`config.mk`:
```
export PLATFORM = asap7
export DESIGN_NAME = gate_alu
export DESIGN_NICKNAME = d
export VERILOG_FILES = /design/src/rtl/gate_alu_pkg.sv /design/src/rtl/gate_alu_func.sv /design/src/rtl/gate_alu.sv
export SDC_FILE = /design/constraint.sdc
export NUM_CORES = 1
export LEC_CHECK = 0
export BUFFER_PORTS_ARGS = -buffer_cell BUFx2_ASAP7_75t_R
export CAP_MARGIN = 0
export CORE_MARGIN = 1.5
export CORE_UTILIZATION = 50
export CORNER = WC
export DETAILED_ROUTE_END_ITERATION = 7
export PLACE_DENSITY = 0.73
export SLEW_MARGIN = 10
export SYNTH_ARGS = -nofsm -noshare
export SYNTH_HDL_FRONTEND = slang
export SYNTH_HIERARCHICAL = 1
export SYNTH_MINIMUM_KEEP_SIZE = 0
export SYNTH_SLANG_ARGS = --single-unit
```
`constraint.sdc`:
```
# times in ps, capacitances in fF
create_clock -name clk -period 590 [get_ports clk]
set_clock_uncertainty 10 [all_clocks]
set_input_delay 0 -clock clk [delete_from_list [all_inputs] [get_ports clk]]
set_output_delay 0 -clock clk [all_outputs]
set_load 5 [all_outputs]
```
`src/rtl/gate_alu_pkg.sv`:
```
// Shared types for the gate ALU: op codes and controller states.
package gate_alu_pkg;

  typedef enum logic [2:0] {
    OP_OR     = 3'd0,
    OP_AND    = 3'd1,
    OP_NAND   = 3'd2,
    OP_NOR    = 3'd3,
    OP_XOR    = 3'd4,
    OP_XNOR   = 3'd5,
    OP_NOT_A  = 3'd6,
    OP_PASS_A = 3'd7
  } op_e;

  typedef enum logic [1:0] {
    IDLE = 2'd0,
    ACC  = 2'd1,
    HOLD = 2'd2
  } state_e;

endpackage

```
`src/rtl/gate_alu_func.sv`:
```
// Combinational bitwise evaluator z = f(op, x, y); x is the primary operand.
module gate_func
  import gate_alu_pkg::*;
#(
  parameter int WIDTH = 8
) (
  input  op_e              op_i,
  input  logic [WIDTH-1:0] x_i,
  input  logic [WIDTH-1:0] y_i,
  output logic [WIDTH-1:0] z_o
);

  always_comb begin
    z_o = x_i;
    case (op_i)
      OP_OR:    z_o = x_i | y_i;
      OP_AND:   z_o = x_i & y_i;
      OP_NAND:  z_o = ~(x_i & y_i);
      OP_NOR:   z_o = ~(x_i | y_i);
      OP_XOR:   z_o = x_i ^ y_i;
      OP_XNOR:  z_o = ~(x_i ^ y_i);
      OP_NOT_A: z_o = ~x_i;
      default:  z_o = x_i;
    endcase
  end

endmodule

```
`src/rtl/gate_alu.sv`:
```
// Handshaked bitwise ALU: single-shot or burst-accumulated results, 1-cycle latency.
// A pending result blocks new beats unless the consumer takes it in the same cycle.
module gate_alu
  import gate_alu_pkg::*;
#(
  parameter int WIDTH = 8,
  parameter int CNT_W = 4
) (
  input  logic             clk,
  input  logic             rst,
  input  logic             in_valid,
  output logic             in_ready,
  input  logic [2:0]       op,
  input  logic [WIDTH-1:0] a,
  input  logic [WIDTH-1:0] b,
  input  logic             acc_en,
  input  logic             last,
  output logic             out_valid,
  input  logic             out_ready,
  output logic [WIDTH-1:0] result,
  output logic [CNT_W-1:0] count,
  output logic             zero,
  output logic             parity
);

  localparam logic [CNT_W-1:0] CNT_MAX = '1;

  state_e           state_q;
  logic [WIDTH-1:0] acc_q;
  logic [CNT_W-1:0] cnt_q;
  logic             out_valid_q;
  logic [WIDTH-1:0] result_q;
  logic [CNT_W-1:0] count_q;

  logic             in_acc;
  logic             accept;
  logic             finish;
  logic             start;
  logic [WIDTH-1:0] x_mux;
  logic [WIDTH-1:0] y_mux;
  logic [WIDTH-1:0] val_d;
  logic [CNT_W-1:0] cnt_d;

  assign in_acc   = (state_q == ACC);
  assign in_ready = !rst && (state_q != HOLD) && (!out_valid_q || out_ready);
  assign accept   = in_valid && in_ready;
  assign finish   = accept && (in_acc ? last : (!acc_en || last));
  assign start    = accept && !in_acc && acc_en && !last;

  // Mid-burst the accumulator becomes the primary operand and a the secondary.
  assign x_mux = in_acc ? acc_q : a;
  assign y_mux = in_acc ? a : b;
  assign cnt_d = !in_acc ? CNT_W'(1) :
                 (cnt_q == CNT_MAX) ? cnt_q : cnt_q + CNT_W'(1);

  gate_func #(.WIDTH(WIDTH)) u_func (
    .op_i (op_e'(op)),
    .x_i  (x_mux),
    .y_i  (y_mux),
    .z_o  (val_d)
  );

  always_ff @(posedge clk) begin
    if (rst) begin
      state_q     <= IDLE;
      acc_q       <= '0;
      cnt_q       <= '0;
      out_valid_q <= 1'b0;
      result_q    <= '0;
      count_q     <= '0;
    end else begin
      if (finish) begin
        result_q    <= val_d;
        count_q     <= cnt_d;
        out_valid_q <= 1'b1;
      end else if (out_valid_q && out_ready) begin
        out_valid_q <= 1'b0;
      end

      if (accept && !finish) begin
        acc_q <= val_d;
        cnt_q <= cnt_d;
      end

      case (state_q)
        IDLE: begin
          if (start)
            state_q <= ACC;
          else if (!finish && out_valid_q && !out_ready)
            state_q <= HOLD;
        end
        ACC: begin
          if (finish)
            state_q <= IDLE;
        end
        HOLD: begin
          if (out_ready)
            state_q <= IDLE;
        end
        default: state_q <= IDLE;
      endcase
    end
  end

  assign out_valid = out_valid_q;
  assign result    = result_q;
  assign count     = count_q;
  assign zero      = (result_q == '0);
  assign parity    = ^result_q;

endmodule

```
==> results of run 1 <==
==> where the power goes <==
group / internal (mW) / switching (mW) / leakage, nW
clock network: 0.00528 / 0.0145 / 4.95
logic: 0.0222 / 0.0229 / 331
registers: 0.0455 / 0.00235 / 71.0
==> final cells by class <==
cell class	instances	area, um2	area share (%)
Sequential cell	27	7.87	22.0
Multi-Input combinational cell	188	20.0	56.0
Clock inverter	1	0.117	0.326
Clock buffer	3	0.219	0.612
Tap cell	60	1.75	4.89
Timing Repair Buffer	55	4.02	11.3
Inverter	39	1.74	4.85
==> cells in the final DEF (no fill, tap or decap), types with 3 or more instances in the layout <==
cell       n
OR2x2      9
NAND2x1   31
OR3x1      4
XOR2x2     5
OA211x2   24
AO32x1     8
XOR2x1     4
AOI21x1    3
MAJx2      8
INVx1     37
BUFx2     57
AOI22x1    8
OA21x2     9
AO21x1    27
NOR2x1    20
XNOR2x2    6
OAI21x1    3
AND3x1     9
DFFHQNx1  27
==> sequential cells by signal, summed over array words and instances, names as in the netlist <==
name,cells
acc_q,8
cnt_q,4
count,4
out_valid,1
result,8
state_q,2
==> worst max-delay path: stages, from the launching register on <==
cell      delay (ps)
DFFHQNx1         132
NAND2x1           30
BUFx3             73
NOR2x1            31
AO21x1            60
XOR2x1            50
NAND2x1           23
AO32x1            50
OA211x2           41
==> how the worst max path moves through the flow <==
| stage | start | endpoint | slack, ps | cells past startpoint |
|---|---|---|---|---|
| 2_1_floorplan | state_q[0] | result[3] | 31 | 11 |
| 3_3_place_gp | state_q[1] | result[1] | 88 | 8 |
| 3_5_place_dp | state_q[1] | acc_q[0] | 80 | 8 |
| 4_1_cts | state_q[1] | result[7] | 60 | 8 |
| 5_1_grt | state_q[1] | result[1] | 34 | 8 |
| 6_report | state_q[1] | result[1] | 55 | 8 |
==> repair_timing <==
action,CTS,global route
endpoints found under the setup margin,0,0
hold buffers,11,0
hold endpoints to repair,5,0
==> kinds of logic (layout without fill, tap and decap cells) <==
family | after synthesis | after routing
xor gates and xnor gates | 15 | 15
AOI/OAI and AO/OA | 84 | 84
buffers and inverters | 88 | 98
adders and majority gates | 8 | 8
DFF | 27 | 27
and+or+nand+nor | 81 | 81
==> metal layers <==
metal / vias to the layer above / global-route usage (%) / routed length, um
M7: - / 0 / 0
M6: 0 / 0 / 0
M5: 0 / 1.08 / 23
M4: 24 / 2.25 / 58
M3: 119 / 12.0 / 299
M2: 1301 / 13.0 / 237
M1: 1003 / - / -
==> per-stage QoR <==
stage	hold WS, ps	setup slack (ps)	utilization (%)	instances	area [um2]
finish	5.79	55.2	52.7	373	35.8
global route	5.69	33.9	52.7	373	35.8
CTS	4.01	59.6	52.7	373	35.8
detailed placement	17.7	80.0	51.1	358	34.6
global placement	18.7	88.3	51.1	358	34.6
floorplan	-18.7	30.6	-	303	35.2
==> impl_results.rst, run 1 <==
.. list-table::
   :header-rows: 1

   * - Metric
     - Value
   * - Count of vias placed by the detailed router
     - 2447
   * - Register-to-Register Setup Slack
     - around 55 ps
   * - Remaining max-slew budget at the tightest pin
     - a little under a third
   * - Overall die area
     - between 100 and 150 um2
   * - Element type at the critical path start
     - flop
   * - Worst path required time
     - ~640 ps
   * - Path type of the worst min-delay path
     - in2reg
   * - Post-CTS Repair Setup Buffers
     - 0
   * - Start of the worst register-to-register path
     - state_q[1]
   * - Depth of the most critical reg-to-reg path
     - 8
   * - Final setup fails
     - 0
   * - Data arrival at the endpoint of the critical path
     - 583 ps
   * - First-pass GRT wire length
     - 993 um
   * - # H-tree levels
     - 1
   * - Average wire length per cell after detail routing
     - ~1.7 um
   * - Ys flop type
     - DFFHQNx1
   * - Dominant combinational cell family by area after synthesis
     - compound AO/OA/AOI/OAI gates
   * - Cell Area, Synth
     - 35.2 um2
   * - Starting utilization of the core area
     - ~52%
   * - Number of fill cells in the layout
     - just under 400
   * - Seq cells post-synth
     - 27
   * - Warnings from Yosys
     - 33
   * - Clock root cell
     - BUFx2
   * - Cell with the most instances after synthesis
     - INVx1
   * - Hpwl dp
     - 440 um
   * - Clock buffer count from CTS
     - 3
   * - Simple-gate area share of the yosys netlist
     - slightly above 20%
   * - Post-Syn Nets
     - around 330
   * - Number of antenna diodes
     - 0
   * - Number of cells produced by synthesis
     - just over 300
   * - GRT Residual Overflow
     - 0
   * - Top cell type by total area after synthesis
     - DFFHQNx1
   * - Largest fanout on the critical path
     - 27
   * - CTS tree
     - done
   * - Unrepaired setup endpoints after global routing
     - no
   * - Final #Nets
     - about 340
   * - End point of the most critical hold path
     - cnt_q[1]
   * - DRC violation count after routing
     - 0
   * - R2r endpoint
     - result[1]
   * - Mean area per synthesized cell
     - between 0.1 and 0.15 um2
   * - Power density cells
     - between 3000 and 4000 mW/mm2
   * - Static power due to leakage
     - around 410 nW
   * - Vias in the first global route
     - between 2000 and 2500
   * - Final Routed Wirelength
     - 619 um
   * - Post-detailed-route via-to-cell ratio
     - 6.56
   * - Overall routing resource usage
     - a little under 6%
   * - Chip Height
     - between 10 and 15 um
   * - Actual transition at the worst max-transition pin
     - roughly 220 ps
   * - Floorplan row count
     - 30
   * - Endpoints failing hold
     - 0
   * - Placeable core region
     - roughly 68 um2
   * - Clock latency of the later-clocked register in the worst-skew pair
     - ~83 ps
   * - WS Path Type
     - reg2reg
   * - Post-synthesis to final-layout area growth
     - 1.53%
   * - Clk pin slew, worst setup/hold paths
     - 85 ps
   * - Portion of the clock cycle consumed by the worst path in the final layout
     - 90.6%
   * - Buffers from clock root to sink, at most
     - 2
   * - Count of instances resized after the clock tree is built
     - 0
   * - Routability congestion estimate from global placement
     - approximately 0.53
   * - Worst hold path startpoint
     - last
   * - Xor-xnor portion of the synthesized cell area
     - ~7%
   * - Final slew viol count
     - 0
   * - I/O pin count
     - slightly above 40
   * - Commonest cells post-synth
     - INVx1 (37), NAND2x1 (31), AO21x1 (27), DFFHQNx1 (27)
   * - Number of clock sinks
     - 27
   * - Portion of synthesized cell area occupied by the leading cell type
     - between 20% and 30%
   * - Share of layout cells above drive strength 1
     - around two fifths
   * - Peak Freq
     - ~1.9 GHz
   * - Largest cells by area after synthesis
     - DFFHQNx1 (22%), OA211x2 (8.0%), NAND2x1 (7.7%), AO21x1 (6.7%), BUFx6f (5.4%)
   * - MaxCap Viol Count
     - 0
   * - Portion of the post-synthesis area used by sequential elements
     - roughly 22%
   * - Worst Setup End Kind
     - flop
   * - Total negative slack
     - 0 ps
   * - Pin count of the biggest net entering global routing
     - 33
   * - Cell depth of the worst hold path
     - 4
   * - Post-synth cell types
     - 30
   * - Starting DRT DRC Count
     - 52
   * - Worst VDD drop
     - ~1100 uV
   * - Fraction of the mapped netlist area in adder cells
     - under 10%
   * - Post-DRT Antenna Nets
     - 0
   * - Share of the synthesized area in compound gates (AO/OA/AOI/OAI)
     - about a quarter
   * - Post-synth ARST share
     - 0%
   * - Pre-antenna DRT Iters
     - 2
   * - Width of the chip
     - around 11 um
   * - Run status
     - complete, no violations
   * - Min Clock Period, post-route
     - between 500 and 600 ps
   * - Buffers on Ports
     - 40
   * - Total power of the final layout
     - between 0.1 and 0.15 mW
Power figures use the tool's default switching activity.
==> run 2: changes to the inputs <==
--- a/config.mk
+++ b/config.mk
@@ -5,13 +5,13 @@
 export SDC_FILE = /design/constraint.sdc
 export NUM_CORES = 1
 export LEC_CHECK = 0
-export BUFFER_PORTS_ARGS = -buffer_cell BUFx2_ASAP7_75t_R
 export CAP_MARGIN = 0
 export CORE_MARGIN = 1.5
 export CORE_UTILIZATION = 50
 export CORNER = WC
 export DETAILED_ROUTE_END_ITERATION = 7
-export PLACE_DENSITY = 0.73
+export DONT_BUFFER_PORTS = 1
+export PLACE_DENSITY = 0.68
 export SLEW_MARGIN = 10
 export SYNTH_ARGS = -nofsm -noshare
 export SYNTH_HDL_FRONTEND = slang
==> constraint.sdc (replaced) <==
# times in ps, capacitances in fF
create_clock -name clk -period 590 [get_ports clk]
set_clock_uncertainty 10 [all_clocks]
set_input_delay 88.5 -clock clk [delete_from_list [all_inputs] [get_ports clk]]
set_output_delay 88.5 -clock clk [all_outputs]
set_load 5 [all_outputs]
==> run 2 against run 1 <==
Effect of this change:
- clock power grew 61%
- die area unchanged
- combinational power down 18%
- global-route usage decreased by 0.12 points
- sequential power is essentially flat
- first-iteration DRC count up 17%
- register-to-register slack improved by 28 ps
- wire length fell by 0.32%
- cell count is 13% lower
- sequential share of layout area up 2.1 points
- cell area down 8.9%
- critical path depth did not move
- critical path type unchanged
- critical endpoint is now result[2]
- largest power group unchanged
==> impl_results.rst, run 2 (synthesis gave the netlist of run 1 again) <==
.. list-table::
   :header-rows: 1

   * - Metric
     - Value
   * - Average wire length per cell after detail routing
     - 1.90 um
   * - Path type of the worst min-delay path
     - in2reg
   * - Overall die area
     - 130 um2
   * - Share of layout cells above drive strength 1
     - roughly 29%
   * - I/O pin count
     - slightly above 40
   * - Data arrival at the endpoint of the critical path
     - 559 ps
   * - Clock root cell
     - BUFx2
   * - CTS tree
     - done
   * - Min Clock Period, post-route
     - around 500 ps
   * - Hpwl dp
     - between 400 and 500 um
   * - WS Path Type
     - reg2reg
   * - Portion of the clock cycle consumed by the worst path in the final layout
     - a little under nine tenths
   * - Starting utilization of the core area
     - between 50 and 60%
   * - Final Routed Wirelength
     - 617 um
   * - Post-CTS Repair Setup Buffers
     - 0
   * - Most common cell after layout, fill and taps aside
     - INVx1
   * - Clock buffer count from CTS
     - 3
   * - Buffers from clock root to sink, at most
     - 2
   * - Number of clock sinks
     - 27
   * - Unrepaired setup endpoints after global routing
     - no
   * - Total negative slack
     - 0 ps
   * - Endpoints failing hold
     - 0
   * - Final Hold Slack
     - between 4 and 5 ps
   * - Post-detailed-route via-to-cell ratio
     - roughly 6.9
   * - Starting DRT DRC Count
     - around 60
   * - Kind of cell with the highest combined delay on the critical path
     - compound AO/OA/AOI/OAI gates
   * - MaxCap Viol Count
     - 0
   * - Cell occurring most often along the worst timing path
     - NAND2x1
   * - Final setup fails
     - 0
   * - Pre-antenna DRT Iters
     - 2
   * - Cell depth of the worst hold path
     - 2
   * - Final slew viol count
     - 0
   * - Register-to-Register Setup Slack
     - 83 ps
   * - Peak Freq
     - roughly 2.0 GHz
   * - DRC violation count after routing
     - 0
   * - Pin count of the biggest net entering global routing
     - 33
   * - Vias in the first global route
     - about 2000
   * - Critical-path cell list
     - NAND2x1 -> BUFx3 -> NOR2x1 -> AO21x1 -> XOR2x1 -> NAND2x1 -> AO32x1 -> OA211x2
   * - Total power of the final layout
     - 0.117 mW
   * - Floorplan row count
     - 30
   * - Worst Setup Slack, final
     - 83.3 ps
   * - Depth of the most critical reg-to-reg path
     - 8
   * - Width of the chip
     - around 11 um
   * - Static power due to leakage
     - about 360 nW
   * - Count of buffering cells on the critical path with inverters included
     - 1
   * - Number of gates on the worst path with buffers counted
     - 8
   * - Number of antenna diodes
     - 0
   * - GRT Residual Overflow
     - 0
   * - M2 WL
     - around 240 um
   * - Buffers on Ports
     - 0
   * - Clk pin slew, worst setup/hold paths
     - ~77 ps
   * - Peak per-stage delay on the critical path
     - 124 ps
   * - Overall routing resource usage
     - 5.75%
   * - Largest fanout on the critical path
     - 27
   * - Crit-path slowest cell
     - DFFHQNx1
   * - Power density cells
     - ~3600 mW/mm2
   * - Top routing layer in use
     - M5
   * - Commonest cells after routing, fill and taps aside
     - INVx1 (37), NAND2x1 (31), AO21x1 (27), DFFHQNx1 (27), OA211x2 (24)
   * - Post-synthesis to final-layout area growth
     - -7.50%
   * - # H-tree levels
     - 1
   * - Placeable core region
     - around 68 um2
   * - M3 WL
     - between 200 and 300 um
   * - Run status
     - complete, no violations
   * - Worst Setup End Kind
     - flop
   * - Actual transition at the worst max-transition pin
     - roughly 220 ps
   * - Worst path required time
     - 642 ps
   * - Count of vias placed by the detailed router
     - 2252
   * - Element type at the critical path start
     - flop
   * - Chip Height
     - around 11 um
   * - Amount of wire on M4 after detailed routing
     - between 70 and 80 um
   * - Final #Nets
     - around 290
   * - Remaining max-slew budget at the tightest pin
     - between 20% and 30%
   * - Clock latency of the later-clocked register in the worst-skew pair
     - just over 80 ps
   * - First-pass GRT wire length
     - between 900 and 1000 um
   * - Post-DRT Antenna Nets
     - 0
   * - Worst VDD drop
     - between 1000 and 1500 uV
   * - Pre-CTS setup slack
     - ~94 ps
   * - Routability congestion estimate from global placement
     - 0.528
-- run 2: cell count changes in the layout (fill, tap and decap cells not counted) --
cell	previous run	this run
BUFx2	57	9
BUFx24	0	1
INVx6	1	0
-- run 2: layer usage --
metal	vias to the layer above	global-route usage, %
M5	0	0.853
M7	-	0
M6	0	0
M2	1213	13.0
M3	109	11.2
M4	22	2.95
M1	908	-
-- run 2: area by class of cell --
cell class / count / area, um2
Clock buffer: 4 / 0.656
Sequential cell: 27 / 7.87
Multi-Input combinational cell: 188 / 20.0
Timing Repair Buffer: 7 / 0.525
Fill cell: 398 / 35.2
Inverter: 39 / 1.74
Tap cell: 60 / 1.75
-- run 2: where the power goes --
| group | switching (mW) | internal [mW] |
|---|---|---|
| Combinational | 0.0193 | 0.0179 |
| Sequential | 0.00242 | 0.0455 |
| Clock | 0.0143 | 0.0175 |
-- run 2: timing repair --
item / in CTS / in global routing
hold buffers: 1 / 2
gates resized for setup: 0 / 0
hold endpoints to repair: 2 / 1
-- run 2: worst paths after layout --
kind | end | start
worst max-delay path | result[2] | state_q[1]
worst min-delay path | count[1] | rst
worst max register to register | result[2] | state_q[1]
worst min register to register | state_q[1] | state_q[0]
-- run 2: metrics by stage --
| stage | util, % | cells | cell area, um2 |
|---|---|---|---|
| floorplan | - | 303 | 35.2 |
| global placement | 46.8 | 318 | 31.7 |
| detailed placement | 46.8 | 318 | 31.7 |
| CTS | 47.8 | 323 | 32.4 |
| global route | 48.0 | 325 | 32.6 |
| finish | 48.0 | 325 | 32.6 |
==> run 3: changes to the inputs <==
--- a/config.mk
+++ b/config.mk
@@ -12,7 +12,7 @@
 export DETAILED_ROUTE_END_ITERATION = 7
 export DONT_BUFFER_PORTS = 1
 export PLACE_DENSITY = 0.68
-export SLEW_MARGIN = 10
+export SLEW_MARGIN = 20
 export SYNTH_ARGS = -nofsm -noshare
 export SYNTH_HDL_FRONTEND = slang
 export SYNTH_HIERARCHICAL = 1
==> constraint.sdc (replaced) <==
# times in ps, capacitances in fF
create_clock -name clk -period 540 [get_ports clk]
set_clock_uncertainty 10 [all_clocks]
set_input_delay 81 -clock clk [delete_from_list [all_inputs] [get_ports clk]]
set_output_delay 81 -clock clk [all_outputs]
set_load 5 [all_outputs]
==> run 3 against run 2 <==
Effect of this change:
- critical path type unchanged
- largest power group unchanged
- power is 3.2% lower
- register-to-register slack worse by 36 ps
- sequential share of layout area is 0.065 points higher
- utilization is 0.13 points lower
- non-clock buffer count is 2 higher
==> impl_results.rst, run 3 (synthesis gave the netlist of run 1 again) <==
.. list-table::
   :header-rows: 1

   * - Metric
     - Value
   * - Switching power total
     - approximately 0.038 mW
   * - P_int
     - 0.0753 mW
   * - Remaining max-slew budget at the tightest pin
     - a little under half
   * - Net switching share of the total power
     - between 30 and 40%
   * - Clock latency of the later-clocked register in the worst-skew pair
     - 77 ps
   * - Placeable core region
     - between 60 and 70 um2
   * - I/O pin count
     - ~40
   * - MaxCap Viol Count
     - 0
   * - Number of non-filler instances in the completed layout
     - ~330
   * - Number of clock sinks
     - 27
   * - Clock buffer count from CTS
     - 3
   * - Area of combinational cells with multiple inputs
     - 20.1 um2
   * - GRT Residual Overflow
     - 0
   * - Final Routed Wirelength
     - 611 um
   * - Worst path required time
     - around 590 ps
   * - Total power of the final layout
     - between 0.1 and 0.15 mW
   * - Count of instances resized after the clock tree is built
     - 0
   * - Clock root cell
     - BUFx2
   * - Unrepaired setup endpoints after global routing
     - no
   * - Area taken by flip-flops and latches
     - approximately 7.9 um2
   * - Path type of the worst min-delay path
     - in2reg
   * - Pin count of the biggest net entering global routing
     - 33
   * - Starting utilization of the core area
     - around half
   * - Buffers from clock root to sink, at most
     - 2
   * - Post-synthesis to final-layout area growth
     - -7.74%
   * - Data arrival at the endpoint of the critical path
     - approximately 540 ps
   * - Width of the chip
     - about 11 um
   * - Final setup fails
     - 0
   * - Overall routing resource usage
     - 5.79%
   * - Min Clock Period, post-route
     - just under 500 ps
   * - Post-detailed-route via-to-cell ratio
     - 6.74
   * - Run status
     - complete, no violations
   * - Endpoints failing hold
     - 0
   * - Overall die area
     - roughly 130 um2
   * - Peak Freq
     - 2.03 GHz
   * - Number of antenna diodes
     - 0
   * - Routability congestion estimate from global placement
     - roughly 0.52
   * - Post-DRT Antenna Nets
     - 0
   * - Power density cells
     - 3490 mW/mm2
   * - Most common cell after layout, fill and taps aside
     - INVx1
   * - Chip Height
     - roughly 11 um
   * - # H-tree levels
     - 1
   * - Clk pin slew, worst setup/hold paths
     - between 70 and 80 ps
   * - Static power due to leakage
     - about 350 nW
   * - Largest fanout on the critical path
     - 14
   * - Buffers on Ports
     - 0
   * - Logic gate share of total power
     - a little over a third
   * - Share of layout cells above drive strength 1
     - between 30% and 40%
   * - Peak per-stage delay on the critical path
     - between 90 and 100 ps
   * - WS Path Type
     - reg2reg
   * - Final #Nets
     - 293
   * - Final slew viol count
     - 0
   * - Vias in the first global route
     - 2053
   * - Placed Cells
     - 320
   * - Average wire length per cell after detail routing
     - approximately 1.9 um
   * - Post-CTS Repair Setup Buffers
     - 0
   * - Worst Setup End Kind
     - flop
   * - Sequential share of power
     - 46.0%
   * - Starting DRT DRC Count
     - 90
   * - Crit-path slowest cell
     - DFFHQNx1
   * - Portion of the clock cycle consumed by the worst path in the final layout
     - 91.3%
   * - Floorplan row count
     - 30
   * - Total negative slack
     - 0 ps
   * - Critical-path cell list
     - INVx1 -> NAND2x2 -> BUFx6f -> NOR2x1 -> AO21x1 -> XOR2x1 -> NAND2x1 -> AO32x1 -> OA211x2
   * - First-pass GRT wire length
     - about 960 um
   * - Actual transition at the worst max-transition pin
     - ~170 ps
   * - Count of vias placed by the detailed router
     - 2204
   * - Hpwl dp
     - 455 um
   * - Number of fill cells in the layout
     - 385
   * - Worst VDD drop
     - roughly 1000 uV
   * - Element type at the critical path start
     - flop
   * - Count of buffering cells on the critical path with inverters included
     - 2
   * - Kind of cell with the highest combined delay on the critical path
     - compound AO/OA/AOI/OAI gates
   * - Pre-antenna DRT Iters
     - 4
   * - Commonest cells after routing, fill and taps aside
     - INVx1 (37), NAND2x1 (30), AO21x1 (27), DFFHQNx1 (27), OA211x2 (24)
   * - CTS tree
     - done
   * - Share of total power in the clock network
     - ~18%
   * - DRC violation count after routing
     - 0
[run 3: final timing paths]
path,from,endpoint,slack [ps],cells past startpoint
max,state_q[0],acc_q[2],47,9
min,out_ready,state_q[1],17,3
max reg2reg,state_q[0],acc_q[2],47,9
min reg2reg,state_q[0],state_q[1],106,2
[run 3: stage by stage]
stage                     hold WS, ps  utilization, %  worst slack [ps]  cell area (um2)
after floorplan                  62.3               -              4.74             35.3
after global placement           63.1            47.2              62.3             32.0
after detailed placement         64.7            47.2              61.4             32.0
after CTS                       0.423            47.8              48.2             32.4
after global routing             12.4            47.9              31.1             32.5
final                            17.1            47.9              47.0             32.5
[run 3: timing repair]
item,CTS,global route
hold buffers,2,1
hold endpoints to repair,2,2
setup endpoints to repair,0,0
[run 3: cell type report]
class | instances | share of cell area, %
clock buffer | 4 | 0.898
inverter | 39 | 5.34
multi-input combinational | 188 | 61.8
sequential | 27 | 24.2
tap | 60 | 5.39
timing repair buffer | 9 | 2.29
[run 3: routing by layer]
metal / track usage (%) / wire (um) / up-vias / part of all wire, %
M5: 1.64 / 34 / 0 / 5.6
M2: 12.7 / 243 / 1172 / 40
M4: 2.44 / 55 / 26 / 9.0
M3: 11.4 / 277 / 95 / 45
M7: 0 / 0 / - / 0
M1: - / - / 911 / -
M6: 0 / 0 / 0 / 0
[run 3: power by group through the flow]
stage	combinational (mW)	sequential [mW]	clock, mW
after floorplan	0.0478	0.0538	0
after global placement	0.0409	0.0541	0
after detailed placement	0.0412	0.0541	0
after CTS	0.0416	0.0522	0.0200
after global routing	0.0433	0.0524	0.0215
final	0.0414	0.0522	0.0198
[run 3: worst min-delay path: cells and delay by family]
kind                   cells  cell delay, ps
AO/OA/AOI/OAI              1              26
buffers and inverters      1               6
AND/OR/NAND/NOR            1              23
